===== src/rtl/legv8_pkg.sv =====
// Shared types and encodings for the multi-cycle LEGv8 control unit.
package legv8_pkg;

    typedef enum logic [2:0] {
        FETCH,
        DECODE,
        EXEC,
        MEM,
        WB
    } state_e;

    typedef enum logic [2:0] {
        CL_R,
        CL_D_LD,
        CL_D_ST,
        CL_B,
        CL_CBZ,
        CL_CBNZ,
        CL_IW,
        CL_ILL
    } instr_class_e;

    localparam logic [10:0] OP_AND  = 11'b10001010000;
    localparam logic [10:0] OP_ADD  = 11'b10001011000;
    localparam logic [10:0] OP_ORR  = 11'b10101010000;
    localparam logic [10:0] OP_SUB  = 11'b11001011000;
    localparam logic [10:0] OP_STUR = 11'b11111000000;
    localparam logic [10:0] OP_LDUR = 11'b11111000010;
    localparam logic [5:0]  OP_B    = 6'b000101;
    localparam logic [7:0]  OP_CBZ  = 8'b10110100;
    localparam logic [7:0]  OP_CBNZ = 8'b10110101;
    localparam logic [8:0]  OP_MOVK = 9'b111100101;

    localparam logic [3:0] ALU_AND    = 4'b0001;
    localparam logic [3:0] ALU_ORR    = 4'b0010;
    localparam logic [3:0] ALU_PASS_B = 4'b0101;
    localparam logic [3:0] ALU_ADD    = 4'b0110;
    localparam logic [3:0] ALU_SUB    = 4'b0111;
    localparam logic [3:0] ALU_MOVK   = 4'b1000;
    localparam logic [3:0] ALU_NONE   = 4'b0000;

    // op is IR[31:21]; the shorter opcode fields are its leading bits.
    function automatic instr_class_e classify(input logic [10:0] op);
        instr_class_e c;
        c = CL_ILL;
        if (op == OP_AND || op == OP_ADD || op == OP_ORR || op == OP_SUB)
            c = CL_R;
        else if (op == OP_LDUR)
            c = CL_D_LD;
        else if (op == OP_STUR)
            c = CL_D_ST;
        else if (op[10:5] == OP_B)
            c = CL_B;
        else if (op[10:3] == OP_CBZ)
            c = CL_CBZ;
        else if (op[10:3] == OP_CBNZ)
            c = CL_CBNZ;
        else if (op[10:2] == OP_MOVK)
            c = CL_IW;
        return c;
    endfunction

    function automatic logic [3:0] alu_code(input instr_class_e c, input logic [10:0] op);
        logic [3:0] a;
        a = ALU_NONE;
        case (c)
            CL_R: begin
                if (op == OP_AND)      a = ALU_AND;
                else if (op == OP_ORR) a = ALU_ORR;
                else if (op == OP_SUB) a = ALU_SUB;
                else                   a = ALU_ADD;
            end
            CL_D_LD, CL_D_ST: a = ALU_ADD;
            CL_CBZ, CL_CBNZ:  a = ALU_PASS_B;
            CL_IW:            a = ALU_MOVK;
            default:          a = ALU_NONE;
        endcase
        return a;
    endfunction

endpackage


===== src/rtl/legv8_imm_ext.sv =====
// Immediate extender: maps the instruction class and low IR field to the
// DATA_W-wide Extended word (sign-extended offsets, shifted MOVK halfword).
module legv8_imm_ext
    import legv8_pkg::*;
#(
    parameter int DATA_W = 64
) (
    input  instr_class_e      cls,
    input  logic [25:0]       imm_field,
    output logic [DATA_W-1:0] extended
);

    logic [DATA_W-1:0] imm16_z;

    assign imm16_z = {{(DATA_W-16){1'b0}}, imm_field[20:5]};

    always_comb begin
        extended = '0;
        case (cls)
            CL_B:             extended = {{(DATA_W-26){imm_field[25]}}, imm_field[25:0]};
            CL_CBZ, CL_CBNZ:  extended = {{(DATA_W-19){imm_field[23]}}, imm_field[23:5]};
            CL_D_LD, CL_D_ST: extended = {{(DATA_W-9){imm_field[20]}}, imm_field[20:12]};
            CL_IW:            extended = imm16_z << {imm_field[22:21], 4'b0000};
            default:          extended = '0;
        endcase
    end

endmodule


===== src/rtl/legv8_mc_control.sv =====
// Multi-cycle LEGv8 control unit: FETCH/DECODE/EXEC/MEM/WB sequencer.
// Define LEGV8_MC_MEM_TIMEOUT_EN to abort MEM after MEM_TIMEOUT cycles without mem_ack.
module legv8_mc_control
    import legv8_pkg::*;
#(
    parameter int DATA_W      = 64,
    parameter int REG_AW      = 5,
    parameter int ALU_OP_W    = 4,
    parameter int MEM_TIMEOUT = 255
) (
    input  logic                clk,
    input  logic                reset,
    input  logic                instr_valid,
    input  logic [31:0]         instr,
    output logic                instr_ready,
    input  logic                alu_zero,
    input  logic                mem_ack,
    output logic                mem_req,
    output logic                memread,
    output logic                memwrite,
    output logic                mem2reg,
    output logic                regwrite,
    output logic                alusrc_mux,
    output logic                pc_write,
    output logic                pc_src,
    output logic [ALU_OP_W-1:0] alu_op,
    output logic [REG_AW-1:0]   ReadSelect1,
    output logic [REG_AW-1:0]   ReadSelect2,
    output logic [REG_AW-1:0]   WriteSelect,
    output logic [DATA_W-1:0]   Extended,
    output logic                illegal,
    output logic                busy
);

    state_e            state;
    state_e            state_nxt;
    logic [31:0]       ir;
    instr_class_e      cls;
    logic [3:0]        alu_code_w;
    logic [DATA_W-1:0] ext;
    logic              is_ld;
    logic              is_st;
    logic              uses_imm;
    logic              take_branch;
    logic              mem_to;

    assign cls         = classify(ir[31:21]);
    assign alu_code_w  = alu_code(cls, ir[31:21]);
    assign is_ld       = (cls == CL_D_LD);
    assign is_st       = (cls == CL_D_ST);
    assign uses_imm    = is_ld || is_st || (cls == CL_IW);
    assign take_branch = (cls == CL_B) || ((cls == CL_CBZ) && alu_zero) ||
                         ((cls == CL_CBNZ) && !alu_zero);

    legv8_imm_ext #(
        .DATA_W(DATA_W)
    ) u_imm_ext (
        .cls      (cls),
        .imm_field(ir[25:0]),
        .extended (ext)
    );

    always_ff @(posedge clk) begin
        if (reset)
            state <= FETCH;
        else
            state <= state_nxt;
    end

    // IR is cleared on reset so selects and Extended come up as zero.
    always_ff @(posedge clk) begin
        if (reset)
            ir <= '0;
        else if (state == FETCH && instr_valid)
            ir <= instr;
    end

`ifdef LEGV8_MC_MEM_TIMEOUT_EN
    localparam int TO_W = $clog2(MEM_TIMEOUT + 1);

    logic [TO_W-1:0] mem_cnt;

    always_ff @(posedge clk) begin
        if (reset || state != MEM)
            mem_cnt <= '0;
        else if (!mem_to)
            mem_cnt <= mem_cnt + 1'b1;
    end

    // Timeout cycle follows MEM_TIMEOUT request cycles; mem_req is dropped in it.
    assign mem_to = (state == MEM) && (mem_cnt == TO_W'(MEM_TIMEOUT));
`else
    localparam int unused_mem_timeout = MEM_TIMEOUT;

    assign mem_to = 1'b0;
`endif

    always_comb begin
        state_nxt = state;
        case (state)
            FETCH:  if (instr_valid) state_nxt = DECODE;
            DECODE: state_nxt = (cls == CL_ILL) ? FETCH : EXEC;
            EXEC: begin
                case (cls)
                    CL_D_LD, CL_D_ST: state_nxt = MEM;
                    CL_R, CL_IW:      state_nxt = WB;
                    default:          state_nxt = FETCH;
                endcase
            end
            MEM: begin
                if (mem_to)
                    state_nxt = FETCH;
                else if (mem_ack)
                    state_nxt = is_ld ? WB : FETCH;
            end
            WB:      state_nxt = FETCH;
            default: state_nxt = FETCH;
        endcase
    end

    // Every output is forced low while reset is asserted, including instr_ready.
    always_comb begin
        instr_ready = 1'b0;
        mem_req     = 1'b0;
        memread     = 1'b0;
        memwrite    = 1'b0;
        mem2reg     = 1'b0;
        regwrite    = 1'b0;
        alusrc_mux  = 1'b0;
        pc_write    = 1'b0;
        pc_src      = 1'b0;
        alu_op      = '0;
        ReadSelect1 = '0;
        ReadSelect2 = '0;
        WriteSelect = '0;
        Extended    = '0;
        illegal     = 1'b0;
        busy        = 1'b0;
        if (!reset) begin
            busy     = (state != FETCH);
            Extended = ext;
            case (cls)
                CL_R, CL_D_LD: begin
                    ReadSelect1 = REG_AW'(ir[9:5]);
                    ReadSelect2 = REG_AW'(ir[20:16]);
                    WriteSelect = REG_AW'(ir[4:0]);
                end
                CL_D_ST: begin
                    ReadSelect1 = REG_AW'(ir[9:5]);
                    ReadSelect2 = REG_AW'(ir[4:0]);
                    WriteSelect = REG_AW'(ir[4:0]);
                end
                CL_CBZ, CL_CBNZ: ReadSelect2 = REG_AW'(ir[4:0]);
                CL_IW: begin
                    ReadSelect1 = REG_AW'(ir[4:0]);
                    WriteSelect = REG_AW'(ir[4:0]);
                end
                default: ;
            endcase
            // alu_op/alusrc_mux stay valid from EXEC through MEM/WB for an unlatched ALU result.
            case (state)
                FETCH: begin
                    instr_ready = 1'b1;
                    pc_write    = instr_valid;
                end
                DECODE: illegal = (cls == CL_ILL);
                EXEC: begin
                    alu_op     = ALU_OP_W'(alu_code_w);
                    alusrc_mux = uses_imm;
                    pc_write   = take_branch;
                    pc_src     = take_branch;
                end
                MEM: begin
                    alu_op     = ALU_OP_W'(alu_code_w);
                    alusrc_mux = uses_imm;
                    mem_req    = !mem_to;
                    memread    = !mem_to && is_ld;
                    memwrite   = !mem_to && is_st;
                    illegal    = mem_to;
                end
                WB: begin
                    alu_op     = ALU_OP_W'(alu_code_w);
                    alusrc_mux = uses_imm;
                    regwrite   = 1'b1;
                    mem2reg    = is_ld;
                end
                default: ;
            endcase
        end
    end

endmodule

===== config.mk =====
export PLATFORM = asap7
export DESIGN_NAME = legv8_mc_control
export DESIGN_NICKNAME = d
export VERILOG_FILES = /design/src/rtl/legv8_pkg.sv /design/src/rtl/legv8_imm_ext.sv /design/src/rtl/legv8_mc_control.sv
export SDC_FILE = /design/constraint.sdc
export NUM_CORES = 1
export LEC_CHECK = 0
export BUFFER_PORTS_ARGS = -buffer_cell BUFx2_ASAP7_75t_R
export CORE_UTILIZATION = 41
export CORNER = TC
export CTS_CLUSTER_SIZE = 16
export DETAILED_ROUTE_END_ITERATION = 8
export GPL_ROUTABILITY_DRIVEN = 0
export GPL_TIMING_DRIVEN = 0
export PLACE_DENSITY = 0.69
export SLEW_MARGIN = 20
export SYNTH_ARGS = -nofsm -noshare
export SYNTH_HDL_FRONTEND = slang
export SYNTH_SLANG_ARGS = --single-unit

===== constraint.sdc =====
# times in ps, capacitances in fF
create_clock -name clk -period 344 [get_ports clk]
set_input_delay 0 -clock clk [delete_from_list [all_inputs] [get_ports clk]]
set_output_delay 0 -clock clk [all_outputs]
set_load 5 [all_outputs]

===== asap7_excerpts/config.mk =====
# Excerpt of asap7/config.mk
# The design's config.mk overrides what is set with ?=.
export DONT_USE_CELLS          = *x1p*_ASAP7* *xp*_ASAP7*
export DONT_USE_CELLS          += SDF* ICG*
export MIN_ROUTING_LAYER       ?= M2
export MIN_CLK_ROUTING_LAYER   ?= M4
export MAX_ROUTING_LAYER       ?= M7

===== asap7_excerpts/tech.lef =====
# Excerpt of asap7/lef/asap7_tech_1x_201209.lef
LAYER M1
  TYPE ROUTING ;
  DIRECTION VERTICAL ;
  PITCH 0.036 ;
  WIDTH 0.018 ;
END M1
LAYER M2
  TYPE ROUTING ;
  DIRECTION HORIZONTAL ;
  WIDTH 0.018 ;
  PITCH 0.045 0.036 ;
END M2
LAYER M3
  TYPE ROUTING ;
  DIRECTION VERTICAL ;
  PITCH 0.036 ;
  WIDTH 0.018 ;
END M3
LAYER M4
  TYPE ROUTING ;
  DIRECTION HORIZONTAL ;
  PITCH 0.048 ;
  WIDTH 0.024 ;
END M4
LAYER M5
  TYPE ROUTING ;
  DIRECTION VERTICAL ;
  PITCH 0.048 ;
  WIDTH 0.024 ;
END M5
LAYER M6
  TYPE ROUTING ;
  DIRECTION HORIZONTAL ;
  PITCH 0.064 ;
  WIDTH 0.032 ;
END M6
LAYER M7
  TYPE ROUTING ;
  DIRECTION VERTICAL ;
  PITCH 0.064 ;
  WIDTH 0.032 ;
  TYPE ROUTING ;
  DIRECTION VERTICAL ;
END M7
# Excerpt of asap7/lef/asap7sc7p5t_28_R_1x_220121a.lef
SITE asap7sc7p5t
  CLASS CORE ;
  SIZE 0.054 BY 0.270 ;
END asap7sc7p5t

===== asap7_excerpts/setRC.tcl =====
# Excerpt of asap7/setRC.tcl
# Resistance in kohm and capacitance in fF, per um of wire. Final timing uses extracted values instead.
set_layer_rc -layer M2 -resistance 4.62311E-02 -capacitance 1.84542E-01
set_layer_rc -layer M3 -resistance 3.63251E-02 -capacitance 1.53955E-01
set_layer_rc -layer M4 -resistance 2.03083E-02 -capacitance 1.89434E-01
set_layer_rc -layer M5 -resistance 1.93005E-02 -capacitance 1.71593E-01
set_layer_rc -layer M6 -resistance 1.18619E-02 -capacitance 1.76146E-01
set_layer_rc -layer M7 -resistance 1.25311E-02 -capacitance 1.47030E-01
set_wire_rc -signal -resistance 3.23151E-02 -capacitance 1.73323E-01
set_wire_rc -clock -resistance 5.13971E-02 -capacitance 1.44549E-01

===== asap7_excerpts/cells.lib =====
/* Excerpt of the cell library that the flow read, with its values unchanged. It holds, for a
   selection of cell families, the type with the most total area after synthesis. It also covers
   part of the worst setup path after synthesis. Some of that path's arcs have their delay table,
   with only the index points near the path's slews and loads. Further tables are examples, with
   their first few index points only. All files have the units and conditions of the first.
   Everything else is left out. */
/* asap7/lib/NLDM/asap7sc7p5t_INVBUF_RVT_TT_nldm_220122.lib.gz */
library (asap7sc7p5t_INVBUF_RVT_TT_nldm_211120) {
  delay_model : table_lookup;
  capacitive_load_unit (1,ff);
  leakage_power_unit : "1pW";
  time_unit : "1ps";
  voltage_unit : "1V";
  nom_temperature : 25;
  nom_voltage : 0.7;
  operating_conditions (PVT_0P7V_25C) {
    process : 1;
    temperature : 25;
    voltage : 0.7;
  }
  lu_table_template (delay_template_7x7_x1) {
    variable_1 : input_net_transition;
    variable_2 : total_output_net_capacitance;
  }
  cell (BUFx2_ASAP7_75t_R) {
    area : 0.0729;
    leakage_power () {
      value : 136.426;
    }
    pin (Y) {
      direction : output;
      function : "A";
      max_capacitance : 92.16;
      timing () {
        related_pin : "A";
        timing_sense : positive_unate;
        timing_type : combinational;
        cell_fall (delay_template_7x7_x1) {
          index_1 ("5, 10, 20");
          index_2 ("5.76, 11.52");
          values ( \
            "26.7805, 36.4587", \
            "28.4881, 38.1668", \
            "32.0155, 41.7962" \
          );
        }
      }
    }
    pin (A) {
      direction : input;
      capacitance : 0.534279;
    }
  }
  cell (BUFx3_ASAP7_75t_R) {
    area : 0.08748;
    pin (Y) {
      direction : output;
      function : "A";
      max_capacitance : 92.16;
      timing () {
        related_pin : "A";
        timing_sense : positive_unate;
        timing_type : combinational;
        cell_fall (delay_template_7x7_x1) {
          index_1 ("10, 20");
          index_2 ("5.76, 11.52");
          values ( \
            "24.3236, 30.9962", \
            "27.9728, 34.4761" \
          );
        }
      }
    }
    pin (A) {
      direction : input;
      capacitance : 0.62959;
    }
  }
  cell (INVx3_ASAP7_75t_R) {
    area : 0.0729;
    pin (Y) {
      direction : output;
      function : "!A";
      max_capacitance : 92.16;
      timing () {
        related_pin : "A";
        timing_sense : negative_unate;
        timing_type : combinational;
        cell_fall (delay_template_7x7_x1) {
          index_1 ("10, 20, 40");
          index_2 ("1.44, 2.88, 5.76");
          values ( \
            "6.43062, 8.34563, 11.4836", \
            "8.38607, 10.9878, 14.9703", \
            "10.9016, 14.5221, 19.9901" \
          );
        }
      }
    }
    pin (A) {
      direction : input;
      capacitance : 1.76686;
    }
  }
}
/* asap7/lib/NLDM/asap7sc7p5t_OA_RVT_TT_nldm_211120.lib.gz */
library (asap7sc7p5t_OA_RVT_TT_nldm_211120) {
  lu_table_template (delay_template_7x7_x1) {
    variable_1 : input_net_transition;
    variable_2 : total_output_net_capacitance;
  }
  power_lut_template (power_template_7x7_x1) {
    variable_1 : input_transition_time;
    variable_2 : total_output_net_capacitance;
  }
  cell (OAI21x1_ASAP7_75t_R) {
    area : 0.11664;
    leakage_power () {
      value : 140.085;
    }
    pin (Y) {
      direction : output;
      function : "(!A1 * !A2) + (!B)";
      max_capacitance : 46.08;
      timing () {
        related_pin : "A2";
        timing_sense : negative_unate;
        timing_type : combinational;
        cell_rise (delay_template_7x7_x1) {
          index_1 ("10, 20, 40, 80");
          index_2 ("2.88, 5.76");
          values ( \
            "20.1832, 31.3675", \
            "22.8561, 34.0502", \
            "27.9083, 39.3948", \
            "35.5232, 49.1045" \
          );
        }
      }
      internal_power () {
        related_pin : "B";
        when : "(!A1 * A2)";
        rise_power (power_template_7x7_x1) {
          index_1 ("5, 10, 20");
          index_2 ("0.72, 1.44, 2.88");
          values ( \
            "0.340016, 0.343668, 0.349536", \
            "0.330112, 0.336726, 0.33913", \
            "0.325808, 0.327741, 0.335366" \
          );
        }
      }
    }
    pin (A1) {
      direction : input;
      capacitance : 1.1124;
    }
    pin (A2) {
      direction : input;
      capacitance : 0.952497;
    }
    pin (B) {
      direction : input;
      capacitance : 1.25069;
    }
  }
}
/* asap7/lib/NLDM/asap7sc7p5t_SEQ_RVT_TT_nldm_220123.lib */
library (asap7sc7p5t_SEQ_RVT_TT_nldm_220123) {
  lu_table_template (delay_template_7x7) {
    variable_1 : input_net_transition;
    variable_2 : total_output_net_capacitance;
  }
  power_lut_template (passive_power_template_7x1) {
    variable_1 : input_transition_time;
  }
  cell (DFFHQNx1_ASAP7_75t_R) {
    area : 0.2916;
    leakage_power () {
      value : 229.737;
    }
    pin (QN) {
      direction : output;
      function : "IQN";
      max_capacitance : 46.08;
      timing () {
        related_pin : "CLK";
        timing_sense : non_unate;
        timing_type : rising_edge;
        cell_rise (delay_template_7x7) {
          index_1 ("5, 10, 20");
          index_2 ("0.72, 1.44");
          values ( \
            "46.8856, 51.7585", \
            "48.6113, 53.4897", \
            "51.8696, 56.7494" \
          );
        }
      }
    }
    pin (CLK) {
      direction : input;
      capacitance : 0.474736;
      internal_power () {
        when : "(!D * !QN)";
        fall_power (passive_power_template_7x1) {
          index_1 ("5, 10, 20");
          values ( \
            "0.573837, 0.570405, 0.564506" \
          );
        }
      }
    }
    pin (D) {
      direction : input;
      capacitance : 0.558822;
    }
    ff (IQN,IQNN) {
      clocked_on : "CLK";
      next_state : "!D";
    }
  }
}
/* asap7/lib/NLDM/asap7sc7p5t_SIMPLE_RVT_TT_nldm_211120.lib.gz */
library (asap7sc7p5t_SIMPLE_RVT_TT_nldm_211120) {
  lu_table_template (delay_template_7x7_x1) {
    variable_1 : input_net_transition;
    variable_2 : total_output_net_capacitance;
  }
  cell (OR4x1_ASAP7_75t_R) {
    area : 0.10206;
    pin (Y) {
      direction : output;
      function : "(A) + (B) + (C) + (D)";
      max_capacitance : 46.08;
      timing () {
        related_pin : "B";
        timing_sense : positive_unate;
        timing_type : combinational;
        cell_fall (delay_template_7x7_x1) {
          index_1 ("5, 10");
          index_2 ("0.72, 1.44, 2.88");
          values ( \
            "34.338, 38.4063, 45.0185", \
            "35.3552, 39.434, 46.0291" \
          );
        }
      }
    }
    pin (A) {
      direction : input;
      capacitance : 0.596175;
    }
    pin (B) {
      direction : input;
      capacitance : 0.551855;
    }
    pin (C) {
      direction : input;
      capacitance : 0.547777;
    }
    pin (D) {
      direction : input;
      capacitance : 0.567232;
    }
  }
}

# After elaboration in Yosys (flattened, before gate mapping)
# Cells that the tools add are included.
[totals]
regBits = 35
latch_bits = 0
mem_bits_rw = 0
romBits = 0
in_bits = 37
output_inout_bits = 94
elab_cells = 97
n_memories = 0
[classes]
addsub = 0
mul = 0
n_div = 0
n_lt_le_gt_ge = 0
n_eq_ne = 23
shifts = 1
muxes = 48
n_bitwise = 0
reduce_logical = 23
[ops]
columns = ["op", "n"]
rows = [
  ["$pmux W64 S4", 1],
  ["$eq A11 B11 Y1 const B", 6],
  ["$mux W64", 1],
  ["$shl A16 B6 Y64", 1],
  ["$mux W3", 9],
  ["$mux W1", 22],
  ["$mux W5", 4],
  ["$pmux W5 S2", 2],
  ["$eq A8 B8 Y1 const B", 2],
  ["$pmux W4 S4", 1],
  ["$eq A3 B3 Y1 const B", 5],
  ["$eq A3 B2 Y1 const B", 4],
  ["$pmux W3 S4", 1],
  ["$eq A9 B9 Y1 const B", 1],
  ["$reduce_or A3 Y1", 3],
  ["$mux W4", 2],
  ["$reduce_or A2 Y1", 4],
  ["$logic_or A1 B1 Y1", 7],
  ["$eq A3 B1 Y1 const B", 2],
  ["$eq A6 B3 Y1 const B", 1],
  ["$logic_not A3 Y1", 2],
  ["$mux W2", 3],
  ["$pmux W3 S2", 1],
  ["$ne A2 B2 Y1 const B", 2],
  ["6 further kinds", 8],
]

# Depth between registers and ports, before layout
[depth]
word_depth = 14
depth_mapped = 11
depth_no_buf = 6

# Hierarchy
# A second synthesis with hierarchy kept.
[hier_totals]
cells_unflattened = 467
hier_area_um2 = 51.015
[by_module_without_submodules]
columns = ["module", "n_inst", "cells_per_inst", "area_per_inst_um2", "seq_area_each_um2"]
rows = [
  ["legv8_mc_control", 1, 324, 36.567, 10.206],
  ["legv8_imm_ext", 1, 143, 14.449, 0.000],
]

# Worst setup path after synthesis
# OpenSTA, ideal clock, no wires.
[synth_path]
kind = "register to output"
start = "register ir[24]"
end = "output Extended[53]"
arrival_ps = 312.2
required_time_ps = 344.0
setup_slack_ps = 31.8
path_stages_with_launch = 9
n_path_buf = 3
cell_sequence = "DFFHQNx1 -> BUFx4f -> INVx3 -> OR4x1 -> OR5x1 -> OR4x1 -> BUFx3 -> BUFx2 -> OAI21x1"
[synth_via]
elab_chain_len = 12
elab_cells_between_ends = 29
cone_classes = "eq/ne: 15; mux: 9; reduce/logical: 5"
[synth_lines]
columns = ["item", "line_no", "rtl"]
rows = [
  ["from (decl)", "legv8_mc_control.sv:37", "logic [31:0] ir;"],
  ["from (signal assigned)", "legv8_mc_control.sv:75", "ir <= instr;"],
  ["$eq A9 B9 Y1", "legv8_pkg.sv:58", "else if (op[10:2] == OP_MOVK)"],
  ["$mux W1", "legv8_pkg.sv:58", ""],
  ["$mux W2", "legv8_pkg.sv:56", "else if (op[10:3] == OP_CBNZ)"],
  ["$mux W2", "legv8_pkg.sv:54", "else if (op[10:3] == OP_CBZ)"],
  ["$mux W3", "legv8_pkg.sv:52", "else if (op[10:5] == OP_B)"],
  ["$mux W3", "legv8_pkg.sv:50", "else if (op == OP_STUR)"],
  ["$mux W3", "legv8_pkg.sv:48", "else if (op == OP_LDUR)"],
  ["$mux W3 (*)", "legv8_pkg.sv:46", "if (op == OP_AND || op == OP_ADD || op == OP_ORR || op == OP_SUB)"],
  ["$eq A3 B1 Y1 (tied with other cells)", "legv8_imm_ext.sv:19", "case (cls)"],
  ["$reduce_or A2 Y1", "legv8_imm_ext.sv:19", ""],
  ["$pmux W64 S4 (*)", "legv8_imm_ext.sv:19", ""],
  ["$mux W64 (*)", "legv8_mc_control.sv:139", "if (!reset) begin"],
  ["to (decl)", "legv8_mc_control.sv:30", "output logic [DATA_W-1:0] Extended,"],
]
# Mark *: on every way between the ends. The rest lies on a longest branch, timed or not.

# Worst setup path after layout
[layout_path]
start = "register ir[25]"
end = "output Extended[3]"
# The elaborated chain is that of the path after synthesis.

# The excerpt's cells in the synthesized netlist
[synth_cell_usage]
columns = ["cell", "n", "total_area_um2"]
rows = [
  ["DFFHQNx1", 35, 10.206],
  ["OAI21x1", 41, 4.782],
  ["BUFx2", 45, 3.280],
  ["OR4x1", 10, 1.021],
  ["BUFx3", 6, 0.525],
  ["INVx3", 1, 0.073],
  ["types not in the excerpt (27)", 257, 25.559],
  ["total", 395, 45.446],
]

# Slew, load and delay along the worst setup path after synthesis
# OpenSTA, ideal clock, no wires.
[synth_path_start]
kind = "register to output"
launch_clock_arrival_ps = 0.0
[synth_path_arcs]
columns = ["cell", "arc", "edge_in_out", "input_slew_ps", "output_load_fF", "cell_delay_ps"]
rows = [
  ["DFFHQNx1", "CLK to QN", "rise to rise", 0.0, 1.00, 47.1],
  ["BUFx4f", "A to Y", "rise to rise", 20.6, 6.91, 26.1],
  ["INVx3", "A to Y", "rise to fall", 19.3, 2.18, 9.6],
  ["OR4x1", "B to Y", "fall to fall", 9.9, 0.51, 34.1],
  ["OR5x1", "E to Y", "fall to fall", 12.6, 2.26, 55.7],
  ["OR4x1", "D to Y", "fall to fall", 27.4, 0.63, 40.3],
  ["BUFx3", "A to Y", "fall to fall", 13.5, 6.25, 26.2],
  ["BUFx2", "A to Y", "fall to fall", 18.6, 9.52, 37.9],
  ["OAI21x1", "A2 to Y", "fall to rise", 36.0, 5.00, 35.3],
]
[synth_capture]
arrival_ps = 312.2
required_time_ps = 344.0
setup_slack_ps = 31.8

==> results_dict.tcl <==
set metrics [dict create \
    fin_skew_ps 5.81 \
    min_path_type "in -> reg" \
    overflow 0 \
    syn-num-nets 432 \
    chipWidth_um 12.5 \
    slew_headroom 0.749 \
    syn_inst 395 \
    cts_tree "done" \
    drv_cap 0 \
    rr_worst_depth 9 \
    die_h_um 12.5 \
    dr.pass1.iters 4 \
    grt_max_degree 13 \
    critical_path.max_stage_delay_ps 62 \
    io_pins 131 \
    placed_area_um2 57.1 \
    finalCritPeriodShare 1.11 \
    p_leak_nw 84.5 \
    fin_nets 665 \
    end_kind "primary output" \
    dp_hpwl_mm 1.08 \
    ir_drop_v 0.00195 \
    timing.rr.end "state[2]$_SDFFE_PP0P_" \
    cts.clk_slew.worst_paths_ps 41 \
    synth_warnings 1 \
    layout-drive-gt1-share 0.633 \
    syn_area_um2 45.4 \
    slew_violations 0 \
    min_period_ps 383 \
    setup_viol 81 \
    drt_wl_total_mm 1.49 \
    critical_path.startpoint "ir[25]$_SDFFE_PP0P_" \
    crit_fanout 6 \
    synth_cell_types 33 \
    grt_pass1_vias 4517 \
    vias 4816 \
    utilization 0.638 \
    min_path_cells 4 \
    worstHoldEndpoint "state[2]$_SDFFE_PP0P_" \
    r2r_slack_ps 33 \
    multi_input_area_um2 29.8 \
    grt_use_total 0.114 \
    ys_ff_latch 35 \
    cts.sinks 35 \
    cp_slowest_cell "OR5x2" \
    initial_core_util 0.423 \
    clockBufferDepth 2 \
    fin_area_um2 68.6 \
    required_ps 344 \
    hold_violations 0 \
    cts_root_buf "BUFx2" \
    power_uw 318 \
    rows 38 \
    crit_buf_inv 3 \
    fmax_ghz 2.61 \
    worstSetupStartpointType "flop" \
    critical_path_class "reg -> out" \
    crit_family "simple AND/OR/NAND/NOR gates" \
    violations "setup timing" \
    regArea_um2 10.2 \
    viasPerCell 6.83 \
    fillCellCount 573 \
    worstMarginPinSlew_ps 80.4 \
    synth.avg_cell_area_um2 0.115 \
    fin_cells 705 \
    cts_max_level 2 \
    io_buffer_count 130 \
    rsz0062_at_grt "yes" \
    critPathArrivalTime_ps 383 \
    area_delta_synth_final_pct 50.9 \
    core_um2 107 \
    whs_ps 0.190 \
    seq_area_frac_synth 0.225 \
    fin_ws_ps -39.2 \
    min-delay-start "mem_ack" \
    ant_nets 0 \
    clk_latency_ps 55 \
    cts_inserted_buffers 5 \
    first_iter_violations 92 \
    drc 0 \
    n_antenna_cell 0 \
    powerDensity_nw_per_um2 4640 \
    grt_pass1_wl_mm 2.24 \
    wl_per_cell_um 2.11 \
    status "complete, but fails checks" \
    path_cells "BUFx3, OR2x2, OR3x1, OR5x2, OA21x2, BUFx6f, OA21x2, NOR2x1, BUFx3" \
    fp.dieArea_um2 157 \
    rr_startpoint "ir[25]$_SDFFE_PP0P_" \
    placedCellCount 601 \
]
[tightest hold or removal path, stage by stage]
cell    delay [ps]
BUFx2           15
BUFx2           18
OR3x1           28
AND3x1          16
[layout by cell type, fill, tap and decap left out, drive strengths merged, types with 15 or more instances in the layout]
master,instances
OA211,39
NAND2,31
BUF,286
INV,26
OR2,15
NOR2,31
OR3,17
OA21,25
DFFHQN,35
OAI21,41
AO21,19
[cells by family after synthesis]
family	Yosys count	share of synthesized area
and+or+nand+nor	126	0.253
DFF	35	0.225
xor gates and xnor gates	1	0.00353
buffers and inverters	79	0.125
AOI/OAI and AO/OA	154	0.394
[where the power goes]
| part | internal [mW] | switching (mW) | total, mW | leakage [nW] |
|---|---|---|---|---|
| Clock | 0.0234 | 0.0464 | 0.0699 | 0.708 |
| Combinational | 0.0519 | 0.0566 | 0.109 | 75.8 |
| Sequential | 0.131 | 0.00826 | 0.140 | 7.92 |
| Total | 0.207 | 0.111 | 0.318 | 84.5 |
[metrics by stage]
step	worst slack [ps]	TNS [ps]
final	-39.2	-2293
after global routing	-49.7	-3158
after CTS	-35.8	-1881
after detailed placement	-10.0	-106
after global placement	-9.24	-89.3
after floorplan	31.8	0
[cell type report]
class,count,area share
plain buffers,49,0.0753
clock inverters,2,0.00276
clock buffers,6,0.00702
multi-input cells,282,0.435
well taps,76,0.0323
flip-flops and latches,35,0.149
inverters,24,0.0168
repair buffers,231,0.282
[Yosys cell counts]
master / n / area share
BUFx2: 45 / 0.072
OAI21x1: 41 / 0.11
OA211x2: 39 / 0.10
DFFHQNx1: 35 / 0.22
NAND2x1: 31 / 0.060
NOR2x1: 31 / 0.060
OA21x2: 25 / 0.056
INVx1: 22 / 0.021
AO21x1: 19 / 0.037
OR3x1: 16 / 0.031
OR2x2: 15 / 0.029
OAI22x1: 10 / 0.032
OR4x1: 10 / 0.022
AND3x1: 9 / 0.017
OA22x2: 9 / 0.029
BUFx3: 6 / 0.012
AND2x2: 5 / 0.0096
AOI21x1: 5 / 0.013
OR5x1: 5 / 0.013
BUFx12f: 2 / 0.012
NAND3x1: 2 / 0.0071
OA222x2: 2 / 0.0077
AND4x1: 1 / 0.0022
AND5x1: 1 / 0.0026
AO221x1: 1 / 0.0032
AO32x1: 1 / 0.0026
AOI211x1: 1 / 0.0038
AOI221x1: 1 / 0.0045
BUFx4f: 1 / 0.0026
BUFx6f: 1 / 0.0032
INVx2: 1 / 0.0013
INVx3: 1 / 0.0016
XOR2x2: 1 / 0.0035
[worst max-delay path by stage]
stage | endpoint | slack, ps | cells after the start
after detailed placement | Extended[53] | -10 | 10
after global routing | Extended[53] | -50 | 11
final | Extended[3] | -39 | 9
after CTS | pc_write | -36 | 9
after global placement | Extended[53] | -9 | 10
after floorplan | Extended[53] | 32 | 8
[state kept, by name (all words and copies together), names as in the netlist]
name   count
state      3
ir        32
[metal layers]
metal	vias to the layer above	wire length [um]	global-route usage
M1	1865	-	-
M2	2493	521	0.253
M3	368	719	0.231
M4	90	173	0.0297
M5	0	74	0.0393
M6	0	0	0
M7	-	0	0
[repair_timing]
action                                  CTS  global route
endpoints found under the hold margin    35             0
endpoints found under the setup margin   86            88
setup buffers                            23             7
gates cloned                              3             2
resized for setup                       119            21
pin swaps                                32             8
hold buffers                             68             0
Note: power is estimated with default switching activity, not from simulation.
